File: config.mk
export PLATFORM = ihp-sg13g2
export DESIGN_NAME = icache_boot_loader
export DESIGN_NICKNAME = d
export VERILOG_FILES = /design/src/rtl/icache_boot_loader.sv
export SDC_FILE = /design/constraint.sdc
export NUM_CORES = 1
export LEC_CHECK = 0
export BUFFER_PORTS_ARGS = -buffer_cell sg13g2_buf_2
export CELL_PAD_IN_SITES_DETAIL_PLACEMENT = 1
export CELL_PAD_IN_SITES_GLOBAL_PLACEMENT = 1
export CORE_MARGIN = 20
export CORE_UTILIZATION = 39
export DETAILED_ROUTE_END_ITERATION = 7
export MAX_ROUTING_LAYER = Metal4
export PLACE_DENSITY_LB_ADDON = 0.1
export SETUP_SLACK_MARGIN = 0.4
export SYNTH_ARGS = -nofsm -noshare
export SYNTH_HDL_FRONTEND = slang
export SYNTH_SLANG_ARGS = --single-unit
File: constraint.sdc
create_clock -name clk -period 1.65 [get_ports clk]
set_input_delay 0.165 -clock clk [delete_from_list [all_inputs] [get_ports clk]]
set_output_delay 0.165 -clock clk [all_outputs]
set_load 0.01 [all_outputs]
File: src/rtl/icache_boot_loader.sv
// Boot loader that receives a framed program image over a byte stream and writes it into the icache.
// It holds the CPU core until the image checksum verifies.
module icache_boot_loader #(
  parameter int          ADDR_W      = 8,
  parameter logic [7:0]  HDR_BYTE    = 8'hA5,
  parameter int          TIMEOUT_CYC = 1000000
) (
  input  logic              clk,
  input  logic              in_rst_n,
  input  logic              in_start,
  input  logic              in_byte_valid,
  input  logic [7:0]        in_byte_data,
  output logic              out_wr_en,
  output logic [ADDR_W-1:0] out_wr_addr,
  output logic [31:0]       out_wr_data,
  output logic              out_cpu_hold,
  output logic              out_done,
  output logic              out_err
);

  localparam int TW = $clog2(TIMEOUT_CYC + 1);

  typedef enum logic [2:0] {
    WAIT_HDR,
    GET_CNT,
    GET_DATA,
    GET_CSUM,
    DONE,
    ERROR
  } state_t;

  state_t          state, state_nxt;
  logic [TW-1:0]   tcnt;
  logic [8:0]      n_words;
  logic [8:0]      wcnt;
  logic [1:0]      idx;
  logic [23:0]     word;
  logic [7:0]      csum;
  logic            in_frame;
  logic            tout;
  logic            last_byte;

  assign in_frame  = (state == GET_CNT) || (state == GET_DATA) || (state == GET_CSUM);
  assign tout      = (tcnt == TW'(TIMEOUT_CYC - 1));
  assign last_byte = (idx == 2'd3) && ((wcnt + 9'd1) == n_words);

  assign out_done     = (state == DONE);
  assign out_err      = (state == ERROR);
  assign out_cpu_hold = (state != DONE);

  always_ff @(posedge clk or negedge in_rst_n) begin
    if (!in_rst_n) state <= WAIT_HDR;
    else           state <= state_nxt;
  end

  always_comb begin
    state_nxt = state;
    if (in_start) begin
      state_nxt = WAIT_HDR;
    end else begin
      case (state)
        WAIT_HDR: if (in_byte_valid && in_byte_data == HDR_BYTE) state_nxt = GET_CNT;
        GET_CNT: begin
          if (in_byte_valid) state_nxt = GET_DATA;
          else if (tout)     state_nxt = ERROR;
        end
        GET_DATA: begin
          if (in_byte_valid) begin
            if (last_byte) state_nxt = GET_CSUM;
          end else if (tout) begin
            state_nxt = ERROR;
          end
        end
        GET_CSUM: begin
          if (in_byte_valid) state_nxt = (in_byte_data == csum) ? DONE : ERROR;
          else if (tout)     state_nxt = ERROR;
        end
        default: state_nxt = state;
      endcase
    end
  end

  // Write address doubles as the word counter into RAM; it advances on the
  // cycle the write strobe is high, so it wraps to 0 after word 255.
  always_ff @(posedge clk or negedge in_rst_n) begin
    if (!in_rst_n) begin
      out_wr_en   <= 1'b0;
      out_wr_addr <= '0;
      out_wr_data <= '0;
      tcnt        <= '0;
      n_words     <= '0;
      wcnt        <= '0;
      idx         <= '0;
      word        <= '0;
      csum        <= '0;
    end else begin
      out_wr_en <= 1'b0;
      if (in_start) begin
        out_wr_addr <= '0;
        tcnt        <= '0;
      end else begin
        if (!in_frame || in_byte_valid) tcnt <= '0;
        else                            tcnt <= tcnt + TW'(1);

        if (out_wr_en) out_wr_addr <= out_wr_addr + ADDR_W'(1);

        if (in_byte_valid) begin
          case (state)
            GET_CNT: begin
              n_words     <= {(in_byte_data == 8'd0), in_byte_data};
              out_wr_addr <= '0;
              csum        <= '0;
              idx         <= '0;
              wcnt        <= '0;
            end
            GET_DATA: begin
              word <= {word[15:0], in_byte_data};
              csum <= csum ^ in_byte_data;
              idx  <= idx + 2'd1;
              if (idx == 2'd3) begin
                out_wr_en   <= 1'b1;
                out_wr_data <= {word, in_byte_data};
                wcnt        <= wcnt + 9'd1;
              end
            end
            default: ;
          endcase
        end
      end
    end
  end

endmodule

==> results by group, run 1 <==
Logic synthesis
  – Syn Std Cell Area: between 9000 and 10,000 um2
  – Synth cell count leaders: dfrbpq_1 (116), o21ai_1 (66), nor2_1 (54)
  – Count of cell types in the netlist: 33
  – Top post-synthesis cells by area: dfrbpq_1 (58%), mux2_1 (8.0%), o21ai_1 (6.1%)
  – Syn avg cell area: about 19 um2
  – Dominant cell type by area after synthesis: dfrbpq_1
  – Seq/Total Area, Yosys: around three fifths
  – Most frequent cell after synthesis: dfrbpq_1
  – Top FF cell, synth: dfrbpq_1
  – Yosys warns: 1
  – Mapped Cells: between 500 and 600
  – Yosys top cell area share: approximately three fifths
  – Post-synth net total: ~520
  – Synthesized flop and latch total: ~120

Clock network
  – H-tree levels: 5
  – CTS Sinks: between 100 and 150
  – Clock Latency Late Sink: approximately 0.37 ns
  – CTS tree: done
  – Max clock buf depth: 3
  – Root Buffer: buf_8
  – Num CTS Buffers: just under 50
  – Clock-pin slew of the registers on the worst-case setup and hold paths: 0.02 ns

Global routing
  – Initial antenna violation count: 0
  – GRT overflow: 0
  – Number of global-route vias before repair: 4,373
  – GR Util All Layers: a little under a tenth
  – Largest net degree at the start of global routing: 17
  – First-pass GRT wire length: between 20,000 and 30,000 um

Detailed routing
  – Vias per inst: between 5 and 6
  – Routed WL: 18,900 um
  – First-pass DRT Iterations: 4
  – Post-route ant nets: 0
  – DRC errors left: 0
  – Via count: approximately 4,000
  – Starting DRC count in detailed routing: approximately 150
  – DR WL/cell: ~28 um

Worst hold path
  – Worst Hold Launch: in_byte_data[4]
  – Worst hold path endpoint: n_words[4]$_DFFE_PN0P_
  – Min-delay worst type: in2reg
  – Hold Path Depth: 2

Power
  – Leak: a little under 0.8 uW
  – Pwr Density: roughly 680 nW/um2
  – Peak VDD IR: around 14 mV
  – Overall power: approximately 8500 uW

Timing
  – Share of the clock period used by the worst path: 76.0%
  – Max-fanout violation count: 1
  – Setup ws final: 0.397 ns
  – F_max: about 0.8 GHz
  – Clock skew: approximately 0.018 ns
  – Final setup viols: 0
  – Final setup TNS: 0 ns
  – Slew Limit Fails: 0
  – Final Critical Period: 1.25 ns
  – Final hold violations: 0
  – Worst Max-Slew Pin Slew: ~0.45 ns
  – Hold slack: ~0.052 ns
  – Unrepaired setup endpoints after global routing: true
  – Max-slew headroom: 82.1%

Floorplanning
  – Num rows: slightly above 40
  – Die width: between 150 and 200 um
  – Num ports: 56
  – Core box area: between 20,000 and 25,000 um2
  – Initial Util: roughly two fifths
  – DIE HEIGHT: just under 200 um
  – DIE AREA: 39,300 um2
  – Tapcell Cnt: 0

Cells and area
  – N_diodes: 0
  – Share of cells above drive strength 1: about a quarter
  – Multi-input logic area: 3600 um2
  – Register area: between 5000 and 6000 um2
  – Area delta synth->final: 27.3%
  – Layout net count: 672
  – Fill cells: about 1,500

Worst setup path
  – R2r setup slk: ~0.4 ns
  – Worst-path maximum fanout: 8
  – CP Capture Type: register
  – Reg2reg end: wcnt[8]$_DFFE_PN0P_
  – Kind of critical path: reg2reg
  – Worst Setup Start Kind: register
  – Worst R2R Start: state[0]$_DFFE_PN0P_
  – Arrival time worst endpoint: 1.50 ns
  – Critical Path RT: roughly 1.9 ns
  – R2R depth: 8

Run
  – Max-Cap Viols: 0

Placed design
  – Post-DP HPWL: 13,200 um
  – Port Buffer Count: 55
  – GPL Wtd Cong: approximately 0.64
  – Pre-CTS WS: 0.212 ns

Status
  – Failing checks: fanout limit
  – Status: finished, violations left
==> where the power goes <==
part	switching (uW)	internal (uW)	total, uW
registers	94.6	4090	4180
clock network	1120	2890	4010
logic	176	150	326
total	1390	7130	8520
==> logic make-up after synthesis <==
family                    Yosys count  share of synthesized area [%]
DFF                               116                           58.1
xor gates and xnor gates           42                           6.23
AOI/OAI and AO/OA                  82                           7.92
and+or+nand+nor                   160                           14.3
muxes                              43                           7.98
buffers and inverters              62                           5.42
==> metal layers <==
metal	track usage, %	wire length (um)
Metal4	0	61
Metal3	11.0	8580
Metal2	15.7	10200
Metal5	-	0
==> sequential cells by signal, summed over array words and instances (netlist names) <==
name / flops
csum: 8
idx: 2
n_words: 9
out_wr_addr: 8
out_wr_data: 32
out_wr_en: 1
state: 3
tcnt: 20
wcnt: 9
word: 24
==> cell type report <==
type	instances	area share [%]
Clock buffer	49	12.1
Clock inverter	12	0.525
Inverter	21	1.02
Multi-Input combinational cell	327	28.9
Sequential cell	116	45.9
Timing Repair Buffer	145	11.6
==> critical path, stage by stage, from the launching register on <==
cell and delay (ns):
dfrbpq_2 0.20, nand2b_2 0.14, or4_1 0.19, or2_2 0.19, buf_4 0.11, inv_8 0.03, buf_8 0.07, nand3_1 0.08
o21ai_1 0.11
==> layout by cell type (no fill, tap or decap), drive strengths merged, types with 9 or more instances in the layout <==
master,Yosys,layout
buf,41,190
dfrbpq,116,116
inv,21,33
mux2,43,43
nand2,42,42
nand3,11,11
nand4,9,9
nor2,55,55
nor3,9,9
o21ai,66,66
xnor2,29,29
xor2,13,13
==> metrics by stage <==
stage | instance area, um2 | std cells | util [%]
2_1_floorplan | 9780 | 505 | -
3_3_place_gp | 10300 | 572 | 41.9
4_1_cts | 12000 | 640 | 48.9
3_5_place_dp | 10300 | 572 | 41.9
5_1_grt | 12400 | 670 | 50.8
6_report | 12400 | 670 | 50.8
==> how the worst max path moves through the flow <==
stage                         startpoint                   to  slack (ns)  cells after the start
finish              state[0]$_DFFE_PN0P_  wcnt[8]$_DFFE_PN0P_        0.40                      8
global route        state[0]$_DFFE_PN0P_  wcnt[8]$_DFFE_PN0P_        0.33                      8
CTS                 state[0]$_DFFE_PN0P_  wcnt[8]$_DFFE_PN0P_        0.39                      7
detailed placement  state[0]$_DFFE_PN0P_  wcnt[8]$_DFFE_PN0P_        0.21                      7
global placement    state[0]$_DFFE_PN0P_  wcnt[8]$_DFFE_PN0P_        0.23                      7
floorplan              tcnt[0]$_DFF_PN0_   tcnt[19]$_DFF_PN0_        0.44                      8
==> what timing repair did <==
item / CTS / global route
hold endpoints to repair: 1 / 5
pin swaps: 5 / 15
setup buffers: 6 / 27
gates resized for setup: 32 / 35
setup endpoints to repair: 61 / 69
hold buffers: 1 / 3
Power figures use the tool's default switching activity.
==> inputs of run 2 (changes only) <==
--- a/config.mk
+++ b/config.mk
@@ -5,6 +5,7 @@
 export SDC_FILE = /design/constraint.sdc
 export NUM_CORES = 1
 export LEC_CHECK = 0
+export ABC_AREA = 1
 export BUFFER_PORTS_ARGS = -buffer_cell sg13g2_buf_2
 export CELL_PAD_IN_SITES_DETAIL_PLACEMENT = 1
 export CELL_PAD_IN_SITES_GLOBAL_PLACEMENT = 1
==> constraint.sdc (replaced) <==
create_clock -name clk -period 1.1 [get_ports clk]
set_input_delay 0.11 -clock clk [delete_from_list [all_inputs] [get_ports clk]]
set_output_delay 0.11 -clock clk [all_outputs]
set_load 0.01 [all_outputs]
==> run 2 against run 1 <==
  * The run ends with fanout limit, setup timing unresolved
  * Critical path type unchanged
  * Routed wire length rose by 39%
  * Critical endpoint is now state[0]$_DFFE_PN0P_
  * Final area rose by 28%
  * Synthesized cell count rose by 6.9%
  * First-iteration DRC count rose by 81%
  * Cell count rose by 35%
  * Highest routed layer unchanged
==> results by group, run 2 <==
Status
  – Status: finished, violations left
  – Failing checks: fanout limit, setup timing

Floorplanning
  – Core box area: approximately 23,000 um2
  – Num ports: 56
  – Die width: between 150 and 200 um
  – Num rows: 40
  – Initial Util: between 30% and 40%
  – DIE AREA: roughly 38,000 um2
  – Tapcell Cnt: 0
  – DIE HEIGHT: ~190 um

Clock network
  – CTS Sinks: 116
  – Clock-pin slew of the registers on the worst-case setup and hold paths: approximately 0.020 ns
  – Clock Latency Late Sink: 0.38 ns
  – H-tree levels: 5
  – CTS Hold Bufs: 2
  – Root Buffer: buf_8
  – CTS tree: done
  – Num CTS Buffers: 49
  – Max clock buf depth: 3

Worst setup path
  – Worst-path maximum fanout: 3
  – Reg2reg end: state[0]$_DFFE_PN0P_
  – Kind of critical path: reg2reg
  – Arrival time worst endpoint: 1.83 ns
  – R2r setup slk: -0.48 ns
  – Worst R2R Start: wcnt[2]$_DFFE_PN0P_
  – Highest cell delay on the worst timing path: approximately 0.21 ns
  – Slowest cell on the critical path: nand3_1
  – Critical Path RT: about 1.4 ns
  – CP Capture Type: register
  – Cell Chain, Critical Path: nand3_1 -> nor2_2 -> nand3_1 -> nand2b_1 -> xnor2_1 -> nand4_1 -> nor2_1 -> nand3_1 -> nand2_2 -> nand2_2 -> nand2_2 -> nand2_1
  – Worst Setup Start Kind: register
  – R2R depth: 12

Cells and area
  – Non-filler cells, final: around 910
  – Layout net count: around 910
  – Area delta synth->final: 71.8%
  – Top Registers: out_wr_data (32), word (24), tcnt (20)
  – Finished Cell Area: ~16,000 um2
  – N_diodes: 0
  – Commonest non-fill, non-tap cell in the layout: buf_1
  – Share of cells above drive strength 1: 44.5%
  – Commonest non-fill, non-tap cells in the layout: buf_1 (176), buf_8 (96), dfrbpq_1 (79)
  – Max reg flops: 32
  – Top reg by flops: out_wr_data

Detailed routing
  – Vias per inst: 5.53
  – First-pass DRT Iterations: 4
  – DRC errors left: 0
  – DR WL/cell: ~29 um
  – Starting DRC count in detailed routing: roughly 260
  – Via count: ~5,000
  – Post-route ant nets: 0
  – Routed WL: ~26,000 um

Logic synthesis
  – Yosys warns: 1
  – Post-synth net total: around 550
  – Synthesized flop and latch total: 116
  – Top post-synthesis cells by area: dfrbpq_1 (62%), nand2_1 (6.2%), nor2_1 (5.3%)
  – Syn avg cell area: 17.1 um2
  – Most frequent cell after synthesis: dfrbpq_1
  – Syn Std Cell Area: 9240 um2
  – Seq/Total Area, Yosys: around three fifths
  – Dominant cell type by area after synthesis: dfrbpq_1
  – Top FF cell, synth: dfrbpq_1
  – Count of cell types in the netlist: 26
  – Yosys top cell area share: 61.5%
  – Synth cell count leaders: dfrbpq_1 (116), nand2_1 (79), inv_1 (70)
  – Mapped Cells: 540

Global routing
  – GRT overflow: 0
  – Initial antenna violation count: 0
  – GR Util All Layers: between 10 and 15%
  – Largest net degree at the start of global routing: 17
  – Number of global-route vias before repair: 5,282
  – First-pass GRT wire length: about 37,000 um

Timing
  – Setup ws final: -0.475 ns
  – Final setup TNS: -8.50 ns
  – Slew Limit Fails: 0
  – Worst Max-Slew Pin Slew: around 0.29 ns
  – Max-slew headroom: 88.6%
  – Clock skew: roughly 0.012 ns
  – Final setup viols: 97
  – Final hold violations: 0
  – Share of the clock period used by the worst path: 143%
  – Max-fanout violation count: 1
  – F_max: around 0.63 GHz
  – Final Critical Period: about 1.6 ns
  – Unrepaired setup endpoints after global routing: true

Placed design
  – Placed cell areas: about 11,000 um2
  – DP Cell Count: slightly above 700
  – GPL Wtd Cong: around 0.61
  – Port Buffer Count: 55
  – Post-DP HPWL: 13,900 um
  – Pre-CTS WS: -0.421 ns

Run
  – Max-Cap Viols: 0

Power
  – Pwr Density: just over 1000 nW/um2
  – Peak VDD IR: between 15 and 20 mV
  – Leak: 0.535 uW

Worst hold path
  – Worst hold path endpoint: csum[0]$_DFFE_PN0P_
  – Worst Hold Launch: in_byte_data[0]
  – Hold Path Depth: 3
  – Min-delay worst type: in2reg
-- run 2: cell count changes in the layout (fill, tap and decap cells not counted), moves of 23 or more --
cell and change:
buf_1 +114, a21oi_2 +27, nor2_2 +38, nor3_2 +23, inv_1 +29, mux2_1 -35, nor2_1 -24, dfrbpq_1 -24
nand2_2 +47, buf_8 +59, dfrbpq_2 +24
-- run 2: metal layers --
| layer | track usage, % | up-vias | routed length [um] |
|---|---|---|---|
| Metal5 | - | - | 0 |
| Metal4 | 0.144 | 0 | 636 |
| Metal3 | 12.3 | 80 | 9700 |
| Metal2 | 23.7 | 2362 | 15900 |
| Metal1 | - | 2573 | - |
-- run 2: logic make-up after synthesis --
| kind of cell | Yosys count | synth area share, % |
|---|---|---|
| AO/OA/AOI/OAI | 85 | 8.39 |
| multiplexers | 8 | 1.57 |
| flip-flops | 116 | 61.5 |
| buffers and inverters | 89 | 5.64 |
| AND/OR/NAND/NOR | 221 | 19.6 |
| XOR/XNOR | 21 | 3.30 |
-- run 2: report_power, final --
group	switching [uW]	internal (uW)
logic	1270	1360
registers	381	6870
clock network	1840	4350
-- run 2: worst max-delay path by stage --
| stage | from | to | cells past startpoint |
|---|---|---|---|
| 2_1_floorplan | tcnt[0]$_DFF_PN0_ | tcnt[19]$_DFF_PN0_ | 11 |
| 3_3_place_gp | tcnt[0]$_DFF_PN0_ | tcnt[17]$_DFF_PN0_ | 12 |
| 3_5_place_dp | tcnt[0]$_DFF_PN0_ | tcnt[17]$_DFF_PN0_ | 12 |
| 4_1_cts | tcnt[0]$_DFF_PN0_ | tcnt[17]$_DFF_PN0_ | 12 |
| 5_1_grt | wcnt[2]$_DFFE_PN0P_ | state[1]$_DFFE_PN0P_ | 12 |
| 6_report | wcnt[2]$_DFFE_PN0P_ | state[0]$_DFFE_PN0P_ | 12 |
-- run 2: worst max-delay path: cells and delay by family, from the launching register on --
| family | cells | cell delay, ns |
|---|---|---|
| AND/OR/NAND/NOR | 11 | 1.16 |
| flip-flops | 1 | 0.19 |
| XOR/XNOR | 1 | 0.11 |
-- run 2: area by class of cell --
| cell class | instances | area (um2) |
|---|---|---|
| multi-input combinational | 335 | 3690 |
| inverter | 70 | 463 |
| clock buffer | 50 | 1510 |
| sequential | 116 | 5750 |
| timing repair buffer | 324 | 4400 |
| fill | 1352 | 7350 |
| clock inverter | 12 | 65.3 |
-- run 2: what timing repair did --
item	4_1_cts	5_1_grt
setup buffers	99	38
resized for setup	199	101
endpoints found under the setup margin	160	160
pin swaps	38	27
hold endpoints to repair	4	2
-- run 2: stage by stage --
stage,power [uW],utilization (%),hold WS (ns)
6_report,16100,68.3,0.00901
5_1_grt,16600,68.3,-0.00232
3_3_place_gp,8730,47.5,0.278
3_5_place_dp,8800,47.5,0.281
2_1_floorplan,8200,-,0.207
4_1_cts,15600,64.4,-0.00823
==> inputs of run 3 (changes only) <==
--- a/config.mk
+++ b/config.mk
@@ -14,6 +14,7 @@
 export DETAILED_ROUTE_END_ITERATION = 7
 export MAX_ROUTING_LAYER = Metal4
 export PLACE_DENSITY_LB_ADDON = 0.1
+export REMOVE_ABC_BUFFERS = 1
 export SETUP_SLACK_MARGIN = 0.4
 export SYNTH_ARGS = -nofsm -noshare
 export SYNTH_HDL_FRONTEND = slang
==> run 3 against run 2 <==
  * The run still ends with fanout limit, setup timing unresolved
  * Sequential share of layout area fell by 0.64 points
  * Clock-buffer cell count down 1
  * Hold slack better by 0.0014 ns
  * Routed wire length grew 7.1%
  * Clock skew fell by 0.0037 ns
  * Via count up 2.2%
  * Cell count fell by 0.99%
  * Non-clock buffer count fell by 8
  * Combinational power up 6%
  * Sequential cell count stayed put
  * Global-route usage down 0.11 points
  * Total power is 1.2% higher
  * Critical path type unchanged
  * Largest power group unchanged
==> results by group, run 3 (same netlist as run 2, synthesis figures left out) <==
Floorplanning
  – DIE AREA: 37,600 um2
  – Num ports: 56
  – Die width: 194 um
  – Initial Util: 39.8%
  – Core box area: around 23,000 um2
  – Num rows: 40
  – DIE HEIGHT: 194 um
  – Tapcell Cnt: 0

Timing
  – Final setup viols: 55
  – F_max: 0.622 GHz
  – Worst Max-Slew Pin Slew: around 0.29 ns
  – Max-fanout violation count: 1
  – Final setup TNS: -7.57 ns
  – Final Critical Period: roughly 1.6 ns
  – Share of the clock period used by the worst path: 146%
  – Setup ws final: -0.508 ns
  – Unrepaired setup endpoints after global routing: true
  – Final hold violations: 0
  – Max-slew headroom: roughly 88%
  – Slew Limit Fails: 0
  – Clock skew: about 0.0085 ns

Worst setup path
  – Arrival time worst endpoint: 1.85 ns
  – Worst-path maximum fanout: 3
  – Slowest cell on the critical path: dfrbpq_1
  – Worst Path Buf+Inv: 2
  – R2R depth: 13
  – Most common cell on crit path: nand3_1
  – CP top delay family: simple AND/OR/NAND/NOR gates
  – Reg2reg end: state[1]$_DFFE_PN0P_
  – Kind of critical path: reg2reg
  – Worst Setup Start Kind: register
  – Critical Path RT: 1.34 ns
  – Highest cell delay on the worst timing path: 0.19 ns
  – R2r setup slk: -0.51 ns
  – CP Capture Type: register
  – Cell Chain, Critical Path: nand3_1 -> nor2_2 -> nand3_1 -> buf_1 -> nor2_2 -> buf_1 -> xnor2_1 -> xor2_1 -> nand3_1 -> nand2_2 -> nand2_2 -> nand2_1 -> nand2_1
  – Worst R2R Start: wcnt[0]$_DFFE_PN0P_

Power
  – Logic pwr share: 17.1%
  – Reg power frac: between 40% and 50%
  – Pwr Density: just over 1000 nW/um2
  – Share of power burned in the clock network: a little under two fifths
  – Overall power: roughly 16,000 uW
  – Switching Share: 22.5%
  – Leak: roughly 0.53 uW
  – Peak VDD IR: 20.8 mV
  – Internal power: ~13,000 uW
  – Switch Pwr: roughly 3700 uW

Clock network
  – Clock-pin slew of the registers on the worst-case setup and hold paths: ~0.03 ns
  – Num CTS Buffers: 49
  – H-tree levels: 5
  – CTS Sinks: between 100 and 150
  – Root Buffer: buf_8
  – Max clock buf depth: 3
  – CTS tree: done
  – Clock Latency Late Sink: 0.37 ns

Detailed routing
  – Via count: about 5,100
  – Vias per inst: 5.71
  – Routed WL: roughly 28,000 um
  – Starting DRC count in detailed routing: 260
  – DRC errors left: 0
  – First-pass DRT Iterations: 4
  – DR WL/cell: about 31 um
  – Post-route ant nets: 0

Cells and area
  – Share of cells above drive strength 1: between 40% and 50%
  – Commonest non-fill, non-tap cells in the layout: buf_1 (161), buf_8 (100), dfrbpq_1 (79)
  – Multi-input logic area: approximately 3700 um2
  – Top Registers: out_wr_data (32), word (24), tcnt (20)
  – Commonest non-fill, non-tap cell in the layout: buf_1
  – Top reg by flops: out_wr_data
  – Max reg flops: 32
  – Fill cells: 1,302
  – N_diodes: 0
  – Layout net count: 900
  – Area delta synth->final: 74.9%
  – Register area: 5750 um2

Status
  – Status: finished, violations left
  – Failing checks: fanout limit, setup timing

Placed design
  – GPL Wtd Cong: between 0.6 and 0.7
  – Post-DP HPWL: between 10,000 and 15,000 um
  – Port Buffer Count: 55

Global routing
  – Initial antenna violation count: 0
  – Largest net degree at the start of global routing: 17
  – GR Util All Layers: 11.9%
  – GRT overflow: 0
  – Number of global-route vias before repair: around 5,400
  – First-pass GRT wire length: 37,100 um

Run
  – Max-Cap Viols: 0

Worst hold path
  – Min-delay worst type: in2reg
  – Worst Hold Launch: in_byte_data[2]
  – Hold Path Depth: 4
  – Worst hold path endpoint: csum[2]$_DFFE_PN0P_
-- run 3: cell types whose count changed in the layout (fill, tap and decap cells not counted), moves of 2 or more --
cell / before / now
buf_16: 39 / 46
nand2_2: 48 / 55
buf_2: 59 / 51
inv_4: 3 / 5
buf_1: 176 / 161
buf_8: 96 / 100
nand2_1: 33 / 26
dlygate4sd3_1: 2 / 4
inv_1: 61 / 63
inv_2: 15 / 12
-- run 3: power groups by stage --
| stage | sequential [uW] | clock [uW] | combinational, uW |
|---|---|---|---|
| 2_1_floorplan | 7130 | 0 | 773 |
| 3_3_place_gp | 7140 | 0 | 1440 |
| 3_5_place_dp | 7160 | 0 | 1500 |
| 4_1_cts | 7180 | 6090 | 2290 |
| 5_1_grt | 7330 | 6460 | 3000 |
| 6_report | 7280 | 6210 | 2780 |
-- run 3: how the worst max path moves through the flow --
stage | startpoint | end | slack [ns] | depth (start not counted)
floorplan | state[1]$_DFFE_PN0P_ | wcnt[0]$_DFFE_PN0P_ | -2.43 | 6
global placement | tcnt[0]$_DFF_PN0_ | tcnt[17]$_DFF_PN0_ | -0.33 | 12
detailed placement | tcnt[2]$_DFF_PN0_ | tcnt[17]$_DFF_PN0_ | -0.44 | 12
CTS | tcnt[0]$_DFF_PN0_ | tcnt[19]$_DFF_PN0_ | -0.43 | 11
global route | tcnt[0]$_DFF_PN0_ | tcnt[17]$_DFF_PN0_ | -0.65 | 12
finish | wcnt[0]$_DFFE_PN0P_ | state[1]$_DFFE_PN0P_ | -0.51 | 13
-- run 3: repair_timing --
action,in CTS,in global routing
resized for setup,276,127
gates cloned,0,0
pin swaps,35,32
hold buffers,3,1
hold endpoints to repair,2,1
setup buffers,81,36
endpoints found under the setup margin,160,160
-- run 3: through the flow --
step                      setup slack, ns  cell area (um2)  hold WS [ns]  instances  util [%]
final                              -0.508            16200        0.0104        898      69.6
after global routing               -0.653            16200        0.0162        898      69.6
after CTS                          -0.432            15000      0.000573        861      64.4
after detailed placement           -0.444            10800         0.283        716      46.7
after global placement             -0.334            10800         0.278        716      46.7
after floorplan                     -2.43             9100         0.207        521         -
-- run 3: final cells by class --
class                   instances  share of cell area, %
clock buffers                  49                   9.31
inverters                      70                   2.82
clock inverters                12                  0.404
multi-input cells             335                   22.9
repair buffers                316                   29.0
flip-flops and latches        116                   35.6
-- run 3: routing by layer --
metal,global-route usage [%],routed length (um),part of all wire [%]
Metal5,-,0,0
Metal4,0,672,2.4
Metal3,12.1,10400,37
Metal2,23.7,17000,61
-- run 3: worst register-to-register path: stages, from the launching register on --
cell and delay (ns):
dfrbpq_1 0.19, nand3_1 0.13, nor2_2 0.09, nand3_1 0.11, buf_1 0.10, nor2_2 0.08, buf_1 0.10, xnor2_1 0.12
xor2_1 0.14, nand3_1 0.14, nand2_2 0.08, nand2_2 0.09, nand2_1 0.06, nand2_1 0.05
